--- src/rtl/ones_pkg.sv ---
// ---------------------------------------------------------------------------
// ones_pkg
//   Shared definitions for the ones-count pipeline.
//   - state_t       : window accumulator FSM states
//   - DEF_WORD_W    : default data word width
//   - DEF_CNT_W     : default ones-count width, $clog2(DEF_WORD_W+1)
//   - clamp_count() : saturate an incoming count to the largest legal value
// ---------------------------------------------------------------------------
package ones_pkg;

   typedef enum logic [0:0] {
      ACCUM = 1'b0,   // collecting counts into the current window
      HOLD  = 1'b1    // window result presented, waiting for downstream
   } state_t;

   localparam int unsigned DEF_WORD_W = 8;
   localparam int unsigned DEF_CNT_W  = 4;

   // A count larger than the word width cannot come from a healthy upstream
   // stage; it is replaced by the largest legal value.
   function automatic int unsigned clamp_count(input int unsigned cnt,
                                               input int unsigned max_cnt);
      return (cnt > max_cnt) ? max_cnt : cnt;
   endfunction

endpackage

--- src/rtl/ones_window_accumulator.sv ---
// ---------------------------------------------------------------------------
// ones_window_accumulator
//   Sums WINDOW per-word ones counts into a window total and presents the
//   result over a valid/ready output. A flush pulse closes a partial window
//   early. Counts above WORD_W are clamped and latch a sticky error.
//
//   Handshakes: a transfer happens on a rising edge where valid && ready.
//   valid never depends combinationally on ready; once out_valid is high the
//   result fields stay stable until out_ready is seen.
//
// Ports
//   clk         in   clock, all state on the rising edge
//   reset       in   asynchronous active-high reset
//   in_valid    in   bit_count is valid
//   in_ready    out  count accepted this cycle (high in ACCUM)
//   bit_count   in   ones count of one data word (legal 0..WORD_W)
//   flush       in   close a non-empty partial window early
//   out_valid   out  window result valid (high in HOLD)
//   out_ready   in   downstream takes the result
//   window_sum  out  sum of accepted (clamped) counts
//   word_cnt    out  words in the closed window (1..WINDOW)
//   dense_flag  out  window_sum >= THRESH
//   partial     out  window closed by flush before WINDOW words
//   err_sticky  out  an illegal count was seen since reset
// ---------------------------------------------------------------------------
module ones_window_accumulator
   import ones_pkg::*;
#(
   parameter int unsigned WORD_W = DEF_WORD_W,
   parameter int unsigned CNT_W  = DEF_CNT_W,
   parameter int unsigned WINDOW = 16,
   parameter int unsigned SUM_W  = 8,
   parameter int unsigned THRESH = 64
) (
   input  logic             clk,
   input  logic             reset,
   input  logic             in_valid,
   output logic             in_ready,
   input  logic [CNT_W-1:0] bit_count,
   input  logic             flush,
   output logic             out_valid,
   input  logic             out_ready,
   output logic [SUM_W-1:0] window_sum,
   output logic [7:0]       word_cnt,
   output logic             dense_flag,
   output logic             partial,
   output logic             err_sticky
);

   // One extra bit so the word count of a full 256-word window is
   // representable before it is narrowed onto word_cnt.
   localparam int unsigned IDX_W = 9;

   state_t             state, state_next;
   logic [SUM_W-1:0]   acc, acc_next;
   logic [IDX_W-1:0]   idx, idx_next;

   logic               accept;
   logic               illegal;
   logic               last_word;
   logic               flush_close;
   logic               close;
   logic [SUM_W-1:0]   add_val;
   logic [SUM_W-1:0]   sum_close;
   logic [IDX_W-1:0]   cnt_close;

   assign in_ready  = (state == ACCUM);
   assign out_valid = (state == HOLD);

   // Next-state, accumulator and index logic.
   always_comb begin
      state_next = state;
      acc_next   = acc;
      idx_next   = idx;

      accept    = (state == ACCUM) && in_valid;
      illegal   = accept && (32'(bit_count) > WORD_W);
      add_val   = SUM_W'(clamp_count(32'(bit_count), WORD_W));

      // Values the window would hold after this cycle's word; an accepted
      // word is always included before a same-cycle flush is considered.
      sum_close = accept ? (acc + add_val) : acc;
      cnt_close = accept ? (idx + IDX_W'(1)) : idx;

      last_word   = accept && (idx == IDX_W'(WINDOW - 1));
      // A flush only matters if the window would be non-empty.
      flush_close = (state == ACCUM) && flush && (cnt_close != '0);
      close       = last_word || flush_close;

      case (state)
         ACCUM: begin
            if (close) begin
               state_next = HOLD;
               acc_next   = '0;
               idx_next   = '0;
            end else if (accept) begin
               acc_next = sum_close;
               idx_next = cnt_close;
            end
         end
         HOLD: begin
            if (out_ready) begin
               state_next = ACCUM;
            end
         end
         default: begin
            state_next = ACCUM;
            acc_next   = '0;
            idx_next   = '0;
         end
      endcase
   end

   // FSM, accumulator, index counter and sticky error.
   always_ff @(posedge clk or posedge reset) begin
      if (reset) begin
         state      <= ACCUM;
         acc        <= '0;
         idx        <= '0;
         err_sticky <= 1'b0;
      end else begin
         state <= state_next;
         acc   <= acc_next;
         idx   <= idx_next;
         if (illegal) begin
            err_sticky <= 1'b1;
         end
      end
   end

   // Result registers: loaded only on the closing edge and otherwise held,
   // so they stay stable through HOLD and keep their value afterwards.
   always_ff @(posedge clk or posedge reset) begin
      if (reset) begin
         window_sum <= '0;
         word_cnt   <= '0;
         dense_flag <= 1'b0;
         partial    <= 1'b0;
      end else if (close) begin
         window_sum <= sum_close;
         word_cnt   <= cnt_close[7:0];
         dense_flag <= (32'(sum_close) >= THRESH);
         // A word that fills the window wins over a same-cycle flush.
         partial    <= !last_word;
      end
   end

endmodule
--- config.mk ---
export PLATFORM = asap7
export DESIGN_NAME = ones_window_accumulator
export DESIGN_NICKNAME = d
export VERILOG_FILES = /design/src/rtl/ones_pkg.sv /design/src/rtl/ones_window_accumulator.sv
export SDC_FILE = /design/constraint.sdc
export NUM_CORES = 1
export LEC_CHECK = 0
export BUFFER_PORTS_ARGS = -buffer_cell BUFx2_ASAP7_75t_R
export CAP_MARGIN = 30
export CORE_ASPECT_RATIO = 0.75
export CORE_MARGIN = 2
export CORE_UTILIZATION = 55
export CORNER = TC
export CTS_BUF_LIST = BUFx4_ASAP7_75t_R
export CTS_CLUSTER_DIAMETER = 25
export DETAILED_ROUTE_END_ITERATION = 6
export PLACE_DENSITY = 0.86
export SLEW_MARGIN = 5
export SYNTH_ARGS = -nofsm -noshare
export SYNTH_HDL_FRONTEND = slang
export SYNTH_SLANG_ARGS = --single-unit
--- constraint.sdc ---
# times in ps, capacitances in fF
create_clock -name clk -period 650 [get_ports clk]
set_input_delay 32.5 -clock clk [delete_from_list [all_inputs] [get_ports clk]]
set_output_delay 32.5 -clock clk [all_outputs]
set_load 0.5 [all_outputs]
-- Yosys cells after proc, flatten, opt, wreduce, memory -nomap -nowiden
Cells that the tools add are included.
- bits in registers: 37
- input bits: 9
- output and inout bits: 21
- logic and storage cells: 34
- add/subtract/negate cells: 2
- $lt $le $gt $ge: 2
- eq/ne operators: 1
- mux-type cells: 10
- bitwise gates (word level): 1
- reduce and logical (&&, ||, !) cells: 10
- operators by type and width (cell ; number):
    $mux W9 ; 3
    $mux W8 ; 3
    $add A9 B1 Y9 const B ; 1
    $eq A9 B4 Y1 const B ; 1
    $reduce_bool A9 Y1 ; 1
    $add A8 B4 Y8 ; 1
    $ge A8 B7 Y1 const B ; 1
    $logic_and A1 B1 Y1 ; 5
    $gt A4 B4 Y1 const B ; 1
    $mux W4 ; 1
    $mux W1 ; 2
    $pmux W1 S2 ; 1
    $reduce_and A2 Y1 ; 1
    $reduce_bool A2 Y1 ; 1
    $logic_not A1 Y1 ; 1
    $logic_or A1 B1 Y1 ; 1
    $not A1 Y1 ; 1

-- Logic depth before layout (Yosys ltp)
Gate-level depths: netlist of the first run.
- depth after elaboration: 8
- mapped depth: 8
- depth with buffers taken out: 8

-- Worst setup path after synthesis of the first run
Ideal clock, no wire load.
- kind: reg-to-reg
- from: register state (netlist: out_valid)
- to: register dense_flag
- setup time: 19.0 ps
- data arrival time: 329.1 ps
- path slack: 301.9 ps
- stages on the path, launching flop included: 9
- path buffers: 2
- period minus slack after synthesis: 348.1 ps
- cell sequence: DFFASRHQNx1 > NAND2x2 > OR4x2 > OR5x1 > BUFx6f > AO21x2 > BUFx6f > NOR2x1 > AO31x2
- longest elaborated chain between the ends: 6
- elaborated cells on any way between the ends: 10
- classes of those cells: 1 x order compare; 2 x mux; 1 x bitwise; 6 x reduce/logical
- RTL lines (element ; line ; text):
    from (decl) ; ones_window_accumulator.sv:54 ; state_t state, state_next;
    from (signal assigned) ; ones_window_accumulator.sv:122 ; state <= state_next;
    $not A1 Y1 (no line) * ; -- ;
    branches (longest 5 deep; another with $ge A8 B7 Y1) ; -- ;
    to (signal assigned) ; ones_window_accumulator.sv:142 ; dense_flag <= (32'(sum_close) >= THRESH);
    to (decl) ; ones_window_accumulator.sv:45 ; output logic dense_flag,
Mark *: on every way between the ends.
A chain may end at the register's enable or synchronous reset.

-- Worst setup path in the final report of the first run
- from: register state (netlist: out_valid)
- to: register window_sum[1]
- longest elaborated chain between the ends: 6
- elaborated cells on any way between the ends: 9
- classes of those cells: 2 x mux; 1 x bitwise; 6 x reduce/logical
- RTL lines (element ; line ; text):
    $not A1 Y1 (no line) * ; -- ;
    $logic_and A1 B1 Y1 ; ones_window_accumulator.sv:76 ; accept = (state == ACCUM) && in_valid;
    $mux W9 ; ones_window_accumulator.sv:83 ; cnt_close = accept ? (idx + IDX_W'(1)) : idx;
    $reduce_bool A9 Y1 ; ones_window_accumulator.sv:87 ; flush_close = (state == ACCUM) && flush && (cnt_close != '0);
    $logic_and A1 B1 Y1 ; ones_window_accumulator.sv:87 ;
    $logic_or A1 B1 Y1 ; ones_window_accumulator.sv:88 ; close = last_word || flush_close;
    to (signal assigned) ; ones_window_accumulator.sv:140 ; window_sum <= sum_close;
    to (decl) ; ones_window_accumulator.sv:43 ; output logic [SUM_W-1:0] window_sum,
Mark *: on every way between the ends. The rest lies on a longest branch, timed or not.

==> results of run 1 <==
sequential cells by signal, indices dropped and copies added (netlist names):
| name | cells |
|---|---|
| window_sum | 8 |
| idx | 9 |
| word_cnt | 8 |
| out_valid | 1 |
| acc | 8 |
| err_sticky | 1 |
| partial | 1 |
| dense_flag | 1 |
kinds of logic after synthesis:
kind of cell | share of synthesized area
and+or+nand+nor | 0.189
xor gates and xnor gates | 0.0693
adders and majority gates | 0.00630
DFF | 0.433
AOI/OAI and AO/OA | 0.223
other | 0.00135
buffers and inverters | 0.0774
final cells by class:
class,instances,area (um^2)
Clock inverter,3,0.175
Multi-Input combinational cell,146,15.8
Sequential cell,37,14.0
Fill cell,320,19.7
Clock buffer,5,0.510
Timing Repair Buffer,32,2.35
Tie cell,37,1.62
Inverter,34,1.49
Tap cell,48,1.40
critical path: stages, from the launching register on:
cell         delay [ps]
DFFASRHQNx1          89
NAND2x2              26
OR4x2                59
OR5x1                72
AO21x2               71
OA211x2              62
AO21x2               26
per-layer routing:
| metal | global-route usage | vias up | wire length, um |
|---|---|---|---|
| M7 | 0 | - | 0 |
| M6 | 0 | 0 | 0 |
| M5 | 0.0112 | 0 | 12 |
| M4 | 0.0301 | 16 | 77 |
| M3 | 0.101 | 133 | 277 |
| M2 | 0.121 | 1201 | 225 |
| M1 | - | 845 | - |
repair_timing:
| item | 4_1_cts | 5_1_grt |
|---|---|---|
| hold buffers | 2 | 0 |
| endpoints found under the setup margin | 0 | 0 |
| endpoints found under the hold margin | 1 | 0 |
| gates resized for setup | 0 | 0 |
metrics by stage:
stage	util	hold WS [ps]
CTS	0.655	12.9
floorplan	-	29.1
global route	0.655	11.7
detailed placement	0.641	46.0
global placement	0.641	46.2
finish	0.655	9.70
synthesized netlist by cell type, drive strengths merged:
master	n	area share
OA211	1	0.0036
AND3	9	0.024
AO22	1	0.0041
OA21	6	0.019
DFFASRHQN	37	0.43
AND5	2	0.0072
AO31	1	0.0072
INV	34	0.046
AO221	1	0.0045
AND4	3	0.0095
AO21	36	0.10
AOI211	1	0.0054
OR4	1	0.0036
OA22	1	0.0045
XOR2	4	0.020
OAI22	2	0.0090
OR5	1	0.0036
OR3	8	0.022
AO211	1	0.0072
AND2	14	0.045
OR2	4	0.011
FA	1	0.0063
TIEHI	1	0.0014
NAND2	10	0.029
XNOR2	10	0.050
AO32	2	0.0072
BUF	8	0.032
OAI21	8	0.029
NOR2	11	0.030
AOI21	6	0.022
NAND3	1	0.0050
power groups by stage:
stage	clock, uW	sequential [uW]	combinational [uW]
2_1_floorplan	0	96.0	112
3_3_place_gp	0	98.2	124
3_5_place_dp	0	98.8	127
4_1_cts	38.5	97.2	127
5_1_grt	40.5	98.8	133
6_report	38.1	97.2	127
placed cells by master (no fill, tap or decap), drive strengths merged, types with 2 or more instances in the layout:
cell type	n
AO21	36
OR2	4
DFFASRHQN	37
AND2	14
AOI21	6
BUF	37
OAI22	2
INV	37
NOR2	11
AND5	2
OAI21	8
AND3	9
AND4	3
OA21	6
AO32	2
OR3	8
XNOR2	10
NAND2	10
XOR2	4
TIEHI	37
final timing paths:
check / to / slack, ps / cells after the start
setup / recovery: window_sum[1]$_DFFE_PP0P_ / 232 / 6
hold / removal: word_cnt[5]$_DFFE_PP0P_ / 10 / 3
setup reg to reg: window_sum[1]$_DFFE_PP0P_ / 232 / 6
hold reg to reg: partial$_DFFE_PP0P_ / 57 / 1
max in group asynchronous: acc[1]$_DFFE_PP0P_ / 605 / 3
min in group clk: out_valid$_DFF_PP0_ / 14 / 4
==> qor.txt, run 1 <==
First-pass GRT wire length -> 956 um
Post-CTS Setup Inserts -> 0
Synth cell types -> 37
Number of global-route vias before repair -> 2007
CTS Buf Count -> 5
Max Clk Rate -> 2.39 GHz
Fraction of layout cells with a size suffix above 1 -> 0.316
RePlAce Congestion -> 0.533
Cell Area, Placed -> 36.5 um^2
Gr ovfl total -> 0
Post-route worst setup slack -> 232 ps
Post-DP HPWL -> 446 um
Part of the power in registers -> 0.371
Ant diodes -> 0
Post-synthesis cell count -> 226
MaxCap Viol Count -> 0
R2r startpoint -> out_valid$_DFF_PP0_
Yosys reg bits -> 37
Post-Layout Cell Count -> 342
Wire length per cell -> 1.73 um
Layout area overhead -> 15.4%
Placed Cells -> 332
Unrepaired setup endpoints after global routing -> no
Pin count of the biggest net entering global routing -> 38
Initial Utilization -> 0.568
Max_slew headroom -> 0.629
Mapped Area -> 32.4 um^2
Clk slew on worst S/H paths -> 23 ps
Post-Route WL -> 592 um
Switching power -> 109 uW
Io pins -> 30
Via Count -> 2195
Period utilization -> 0.642
Final setup viols -> 0
Tmin final -> 418 ps
Worst Hold Class -> input port to async pin
Initial DRC Count -> 63
Die area -> 137 um^2
Peak VDD IR -> 1.84 mV
Crit. End Element -> flop
CP Launch Type -> flop
Via density -> 6.42
Total GRT Usage -> 0.0539
Port Buffer Count -> 29
Comb pwr share -> 0.484
Worst slew pin tran -> 119 ps
WS Path Type -> flop to flop
H-tree depth -> 2
Final setup TNS -> 0 ps
Fin nets -> 303
Pwr dens -> 7020 nW/um^2
CP arrival -> 469 ps
CTS tree -> built
Die Span Y -> 10.6 um
CTS max path bufs -> 2
Width of the die -> 12.9 um
Post-DRT Antenna Nets -> 0
Ys Warns -> 1
Launch point of the worst path -> out_valid$_DFF_PP0_
TritonRoute pass-1 iters -> 3
Req. time, crit path -> 701 ps
Skew final -> 3.95 ps
Row count -> 24
Final hold vios -> 0
Pleak -> 0.0268 uW
Internal cell power -> 153 uW
Design Area, Final -> 37.4 um^2
Post-synthesis sequential area ratio -> 0.433
Total clock sinks -> 37
Net Sw Frac -> 0.416
Post-Place Setup Slack -> 240 ps
Clock root buffer -> BUFx4
DRC errors left -> 0
Worst skew pair latency -> 57 ps
Syn Area/Cell -> 0.143 um^2
Status -> finished clean
Crit-path max FO -> 24
Placeable Area -> 57.0 um^2
Slew Limit Fails -> 0
Total power -> 262 uW
Clk pwr share -> 0.145
(Power assumes the default switching activity.)
==> inputs of run 2 (changes only) <==
==> constraint.sdc (replaced) <==
# times in ps, capacitances in fF
create_clock -name clk -period 420 [get_ports clk]
set_input_delay 21 -clock clk [delete_from_list [all_inputs] [get_ports clk]]
set_output_delay 21 -clock clk [all_outputs]
set_load 0.5 [all_outputs]
==> run 2 against run 1 <==
Effect of this change:
- routed wire length is 1.0% higher
- maximum frequency rose by 9.2%
- design area is 1.6% higher
- register-to-register slack got worse by 190 ps
- power increased by 60%
- critical path depth unchanged
- sequential power is 51% higher
- sequential share of layout area down 0.61 points
- combinational power rose by 65%
- via count increased by 4.4%
- cell count rose by 1.8%
- largest cell class unchanged
==> qor.txt, run 2 (synthesis results as in run 1) <==
MaxCap Viol Count -> 0
Multi-input gate area -> 15.8 um^2
TritonRoute pass-1 iters -> 2
CP Launch Type -> flop
Skew final -> 4.66 ps
Via Count -> 2291
Initial DRC Count -> 81
Clock root buffer -> BUFx4
Hold slack -> 1.51 ps
WS Path Type -> flop to flop
Clk slew on worst S/H paths -> 24 ps
Wire length per cell -> 1.72 um
Reg with most FFs -> idx
Worst slew pin tran -> 116 ps
Max_slew headroom -> 0.638
Via density -> 6.58
Req. time, crit path -> 459 ps
Io pins -> 30
Post-DRT Antenna Nets -> 0
Period utilization -> 0.910
Pin count of the biggest net entering global routing -> 38
Status -> finished clean
Final setup TNS -> 0 ps
Max Clk Rate -> 2.62 GHz
Placeable Area -> 57.0 um^2
Ant diodes -> 0
Worst hold start -> out_ready
CTS max path bufs -> 2
Number of flip-flops in the largest register -> 9
Worst skew pair latency -> 57 ps
Fraction of layout cells with a size suffix above 1 -> 0.330
Unrepaired setup endpoints after global routing -> no
H-tree depth -> 2
Post-DP HPWL -> 459 um
Die Span Y -> 10.6 um
Layout area overhead -> 17.3%
Final setup viols -> 0
R2r startpoint -> idx[2]$_DFFE_PP0P_
Number of global-route vias before repair -> 2023
Launch point of the worst path -> idx[2]$_DFFE_PP0P_
Pwr dens -> 11000 nW/um^2
Post-CTS Setup Inserts -> 0
CTS tree -> built
CTS Buf Count -> 5
Die area -> 137 um^2
Row count -> 24
Peak VDD IR -> 3.49 mV
Total clock sinks -> 37
CP arrival -> 421 ps
Final hold vios -> 0
Register area -> 14.0 um^2
Port Buffer Count -> 29
Total GRT Usage -> 0.0552
Gr ovfl total -> 0
Pleak -> 0.0276 uW
First-pass GRT wire length -> 991 um
Crit. End Element -> flop
Worst Hold Class -> input port to flop
Initial Utilization -> 0.568
Commonest cells after routing, fill and taps aside -> 37 x DFFASRHQNx1, 37 x TIEHIx1, 34 x INVx1
Fin nets -> 309
Fill cell count -> 295
Crit-path max FO -> 10
Post-Route WL -> 598 um
Resize count post-CTS -> 0
Tmin final -> 382 ps
Width of the die -> 12.9 um
DRC errors left -> 0
RePlAce Congestion -> 0.555
Slew Limit Fails -> 0
run 2: changes by cell type in the layout (fill, tap and decap cells not counted):
cell and change:
INVx5 +1, INVx2 -1, BUFx6f +1, BUFx2 +1
BUFx3 +4
run 2: report_power, final:
| part | switching, uW | leakage, uW | total [uW] | internal, uW |
|---|---|---|---|---|
| clock network | 37.8 | 0.000827 | 62.1 | 24.3 |
| logic | 108 | 0.0211 | 209 | 102 |
| registers | 26.8 | 0.00569 | 147 | 120 |
run 2: layout make-up:
type	instances	area share
timing repair buffer	38	0.0768
clock buffer	5	0.0134
clock inverter	3	0.00576
sequential	37	0.369
tap	48	0.0369
inverter	34	0.0392
tie	37	0.0426
multi-input combinational	146	0.416
run 2: per-stage QoR:
step / power, uW / cells / cell area [um^2] / setup WS, ps / util
3_3_place_gp: 355 / 337 / 37.0 / 48.0 / 0.649
3_5_place_dp: 359 / 337 / 37.0 / 41.6 / 0.649
4_1_cts: 419 / 347 / 37.9 / 41.1 / 0.665
2_1_floorplan: 321 / 262 / 34.0 / 71.9 / -
5_1_grt: 436 / 348 / 38.0 / 30.7 / 0.666
6_report: 419 / 348 / 38.0 / 37.8 / 0.666
run 2: what timing repair did:
| action | 4_1_cts | 5_1_grt |
|---|---|---|
| setup endpoints to repair | 0 | 0 |
| hold endpoints to repair | 1 | 2 |
| hold buffers | 2 | 1 |
run 2: worst paths after layout:
check                      depth (start not counted)                         to  slack, ps
max                                                6         idx[5]$_DFFE_PP0P_         38
min                                                4        out_valid$_DFF_PP0_          2
max reg2reg                                        6         idx[5]$_DFFE_PP0P_         38
min reg2reg                                        1        partial$_DFFE_PP0P_         58
max in group asynchronous                          4  window_sum[4]$_DFFE_PP0P_        369
min in group asynchronous                          4    word_cnt[6]$_DFFE_PP0P_         15
run 2: layer usage:
metal,routed length (um),global-route usage,part of all wire,vias up
M6,0,0,0,0
M4,84,0.0298,0.14,19
M3,267,0.0971,0.45,164
M7,0,0,0,-
M1,-,-,-,857
M2,233,0.131,0.39,1251
M5,12,0.0122,0.020,0
run 2: worst max-delay path: stages, from the launching register on:
cell and delay, ps:
DFFASRHQNx1 78, OR3x1 36, OR4x2 57, OR5x1 71, AO21x1 64, OA21x2 43, AOI21x1 13
==> inputs of run 3 (changes only) <==
--- a/config.mk
+++ b/config.mk
@@ -7,14 +7,16 @@
 export LEC_CHECK = 0
 export BUFFER_PORTS_ARGS = -buffer_cell BUFx2_ASAP7_75t_R
 export CAP_MARGIN = 30
+export CELL_PAD_IN_SITES_DETAIL_PLACEMENT = 2
+export CELL_PAD_IN_SITES_GLOBAL_PLACEMENT = 2
 export CORE_ASPECT_RATIO = 0.75
 export CORE_MARGIN = 2
-export CORE_UTILIZATION = 55
+export CORE_UTILIZATION = 30
 export CORNER = TC
 export CTS_BUF_LIST = BUFx4_ASAP7_75t_R
 export CTS_CLUSTER_DIAMETER = 25
 export DETAILED_ROUTE_END_ITERATION = 6
-export PLACE_DENSITY = 0.86
+export PLACE_DENSITY = 0.74
 export SLEW_MARGIN = 5
 export SYNTH_ARGS = -nofsm -noshare
 export SYNTH_HDL_FRONTEND = slang
==> run 3 against run 2 <==
Effect of this change:
- clock power rose by 1%
- routed wire length rose by 22%
- non-clock buffer count did not move
- critical path depth did not move
- global-route usage fell by 1.2 points
- sequential share of layout area fell by 0.39 points
- design area rose by 1.1%
- utilization fell by 29 points
- power barely moved
- critical endpoint unchanged
- largest power group unchanged
==> qor.txt, run 3 (synthesis results as in run 1) <==
Status -> finished clean
Total clock sinks -> 37
Clock root buffer -> BUFx4
Switching power -> 174 uW
Pleak -> 0.0276 uW
Post-Place Setup Slack -> 35.2 ps
Io pins -> 30
TritonRoute pass-1 iters -> 2
Post-route worst setup slack -> 35.2 ps
Ant diodes -> 0
Placeable Area -> 103 um^2
Comb pwr share -> 0.501
Multi-input gate area -> 15.8 um^2
Wire length per cell -> 2.00 um
CTS tree -> built
Top Layer Used -> M5
Worst slew pin tran -> 185 ps
Net Sw Frac -> 0.416
Max Clk Rate -> 2.60 GHz
Internal cell power -> 245 uW
Via Count -> 2267
Post-DRT Antenna Nets -> 0
Routed wl M4 -> 55 um
Pin count of the biggest net entering global routing -> 22
Peak VDD IR -> 2.55 mV
Die area -> 208 um^2
CTS max path bufs -> 2
Gr ovfl total -> 0
CP Launch Type -> flop
Fraction of layout cells with a size suffix above 1 -> 0.330
CP bufs+invs -> 0
RePlAce Congestion -> 0.541
Pwr dens -> 10900 nW/um^2
Initial DRC Count -> 26
First-pass GRT wire length -> 1170 um
Post-Route WL -> 728 um
Reg with most FFs -> idx
Via density -> 6.23
WL M3 -> 323 um
DRC errors left -> 0
Clk slew on worst S/H paths -> 23 ps
Part of the power in registers -> 0.349
Wire length on M2 -> 337 um
Post-Layout Cell Count -> 364
Slowest Stage Delay on Critical Path -> 79 ps
Register area -> 14.0 um^2
Total GRT Usage -> 0.0437
Fill cell count -> 645
Final setup viols -> 0
Final setup TNS -> 0 ps
Slew Limit Fails -> 0
Commonest cells after routing, fill and taps aside -> 37 x DFFASRHQNx1, 37 x TIEHIx1, 34 x INVx1
Worst path cell trace -> OR3x1 > OR4x2 > OR5x1 > AO21x1 > OA21x2 > AOI21x1
Crit. End Element -> flop
Row count -> 32
Placed Cells -> 354
Max_slew headroom -> 0.423
Req. time, crit path -> 460 ps
Slowest cell on the critical path -> DFFASRHQNx1
H-tree depth -> 2
Tmin final -> 385 ps
Skew final -> 3.57 ps
Delay-heaviest family, CP -> simple AND/OR/NAND/NOR gates
Width of the die -> 16.0 um
WS Path Type -> flop to flop
Layout area overhead -> 18.6%
Number of global-route vias before repair -> 2249
Die Span Y -> 13.0 um
Crit-path max FO -> 10
Worst skew pair latency -> 58 ps
Post-DP HPWL -> 552 um
Unrepaired setup endpoints after global routing -> no
MaxCap Viol Count -> 0
Resize count post-CTS -> 0
Period utilization -> 0.916
CP arrival -> 425 ps
Clk pwr share -> 0.150
Worst Hold Class -> input port to flop
Fin nets -> 309
Initial Utilization -> 0.314
Port Buffer Count -> 29
CTS Buf Count -> 5
Number of flip-flops in the largest register -> 9
Final hold vios -> 0
==> run 3: cell count changes in the layout (fill, tap and decap cells not counted) <==
cell / delta
BUFx2: -1
BUFx3: +2
BUFx6f: -1
INVx4: +1
INVx5: -1
==> run 3: metal layers <==
| layer | GRT usage | vias to the layer above |
|---|---|---|
| M5 | 0.00838 | 0 |
| M2 | 0.102 | 1315 |
| M7 | 0 | - |
| M1 | - | 857 |
| M4 | 0.0217 | 14 |
| M6 | 0 | 0 |
| M3 | 0.0801 | 81 |
==> run 3: area by class of cell <==
type,count,area share
flip-flops and latches,37,0.365
multi-input cells,146,0.412
clock buffers,5,0.0133
repair buffers,38,0.0748
tie cells,37,0.0422
inverters,34,0.0387
clock inverters,3,0.00532
well taps,64,0.0486
==> run 3: path summary, 6_finish.rpt <==
| check | cells past startpoint | start | slack [ps] | endpoint |
|---|---|---|---|---|
| worst max-delay path | 6 | idx[2]$_DFFE_PP0P_ | 35 | idx[5]$_DFFE_PP0P_ |
| worst min-delay path | 4 | out_ready | 2 | out_valid$_DFF_PP0_ |
| worst max register to register | 6 | idx[2]$_DFFE_PP0P_ | 35 | idx[5]$_DFFE_PP0P_ |
| worst min register to register | 1 | partial$_DFFE_PP0P_ | 58 | partial$_DFFE_PP0P_ |
| max in group asynchronous | 3 | reset | 310 | acc[0]$_DFFE_PP0P_ |
| min in group asynchronous | 2 | reset | 5 | word_cnt[6]$_DFFE_PP0P_ |
==> run 3: worst min-delay path, cell delays in order <==
cell and delay, ps:
BUFx2 13, BUFx2 16, BUFx2 17, OAI21x1 8
==> run 3: repair_timing <==
action | 4_1_cts | 5_1_grt
setup buffers | 0 | 0
hold buffers | 2 | 0
endpoints found under the hold margin | 1 | 0
==> run 3: per-stage QoR <==
step / util / area [um^2] / total power (uW) / hold WS (ps)
after detailed placement: 0.364 / 37.5 / 361 / 34.4
after CTS: 0.372 / 38.4 / 423 / 0.0360
after global placement: 0.364 / 37.5 / 358 / 34.4
after global routing: 0.372 / 38.4 / 438 / 1.07
final: 0.372 / 38.4 / 419 / 2.04
after floorplan: - / 34.0 / 321 / 17.6
==> run 3: power by group through the flow <==
stage | Sequential [uW] | Clock, uW | Combinational (uW)
2_1_floorplan | 149 | 0 | 173
3_3_place_gp | 149 | 0 | 209
4_1_cts | 147 | 64.4 | 212
6_report | 146 | 62.8 | 210
5_1_grt | 148 | 67.4 | 222
3_5_place_dp | 149 | 0 | 212
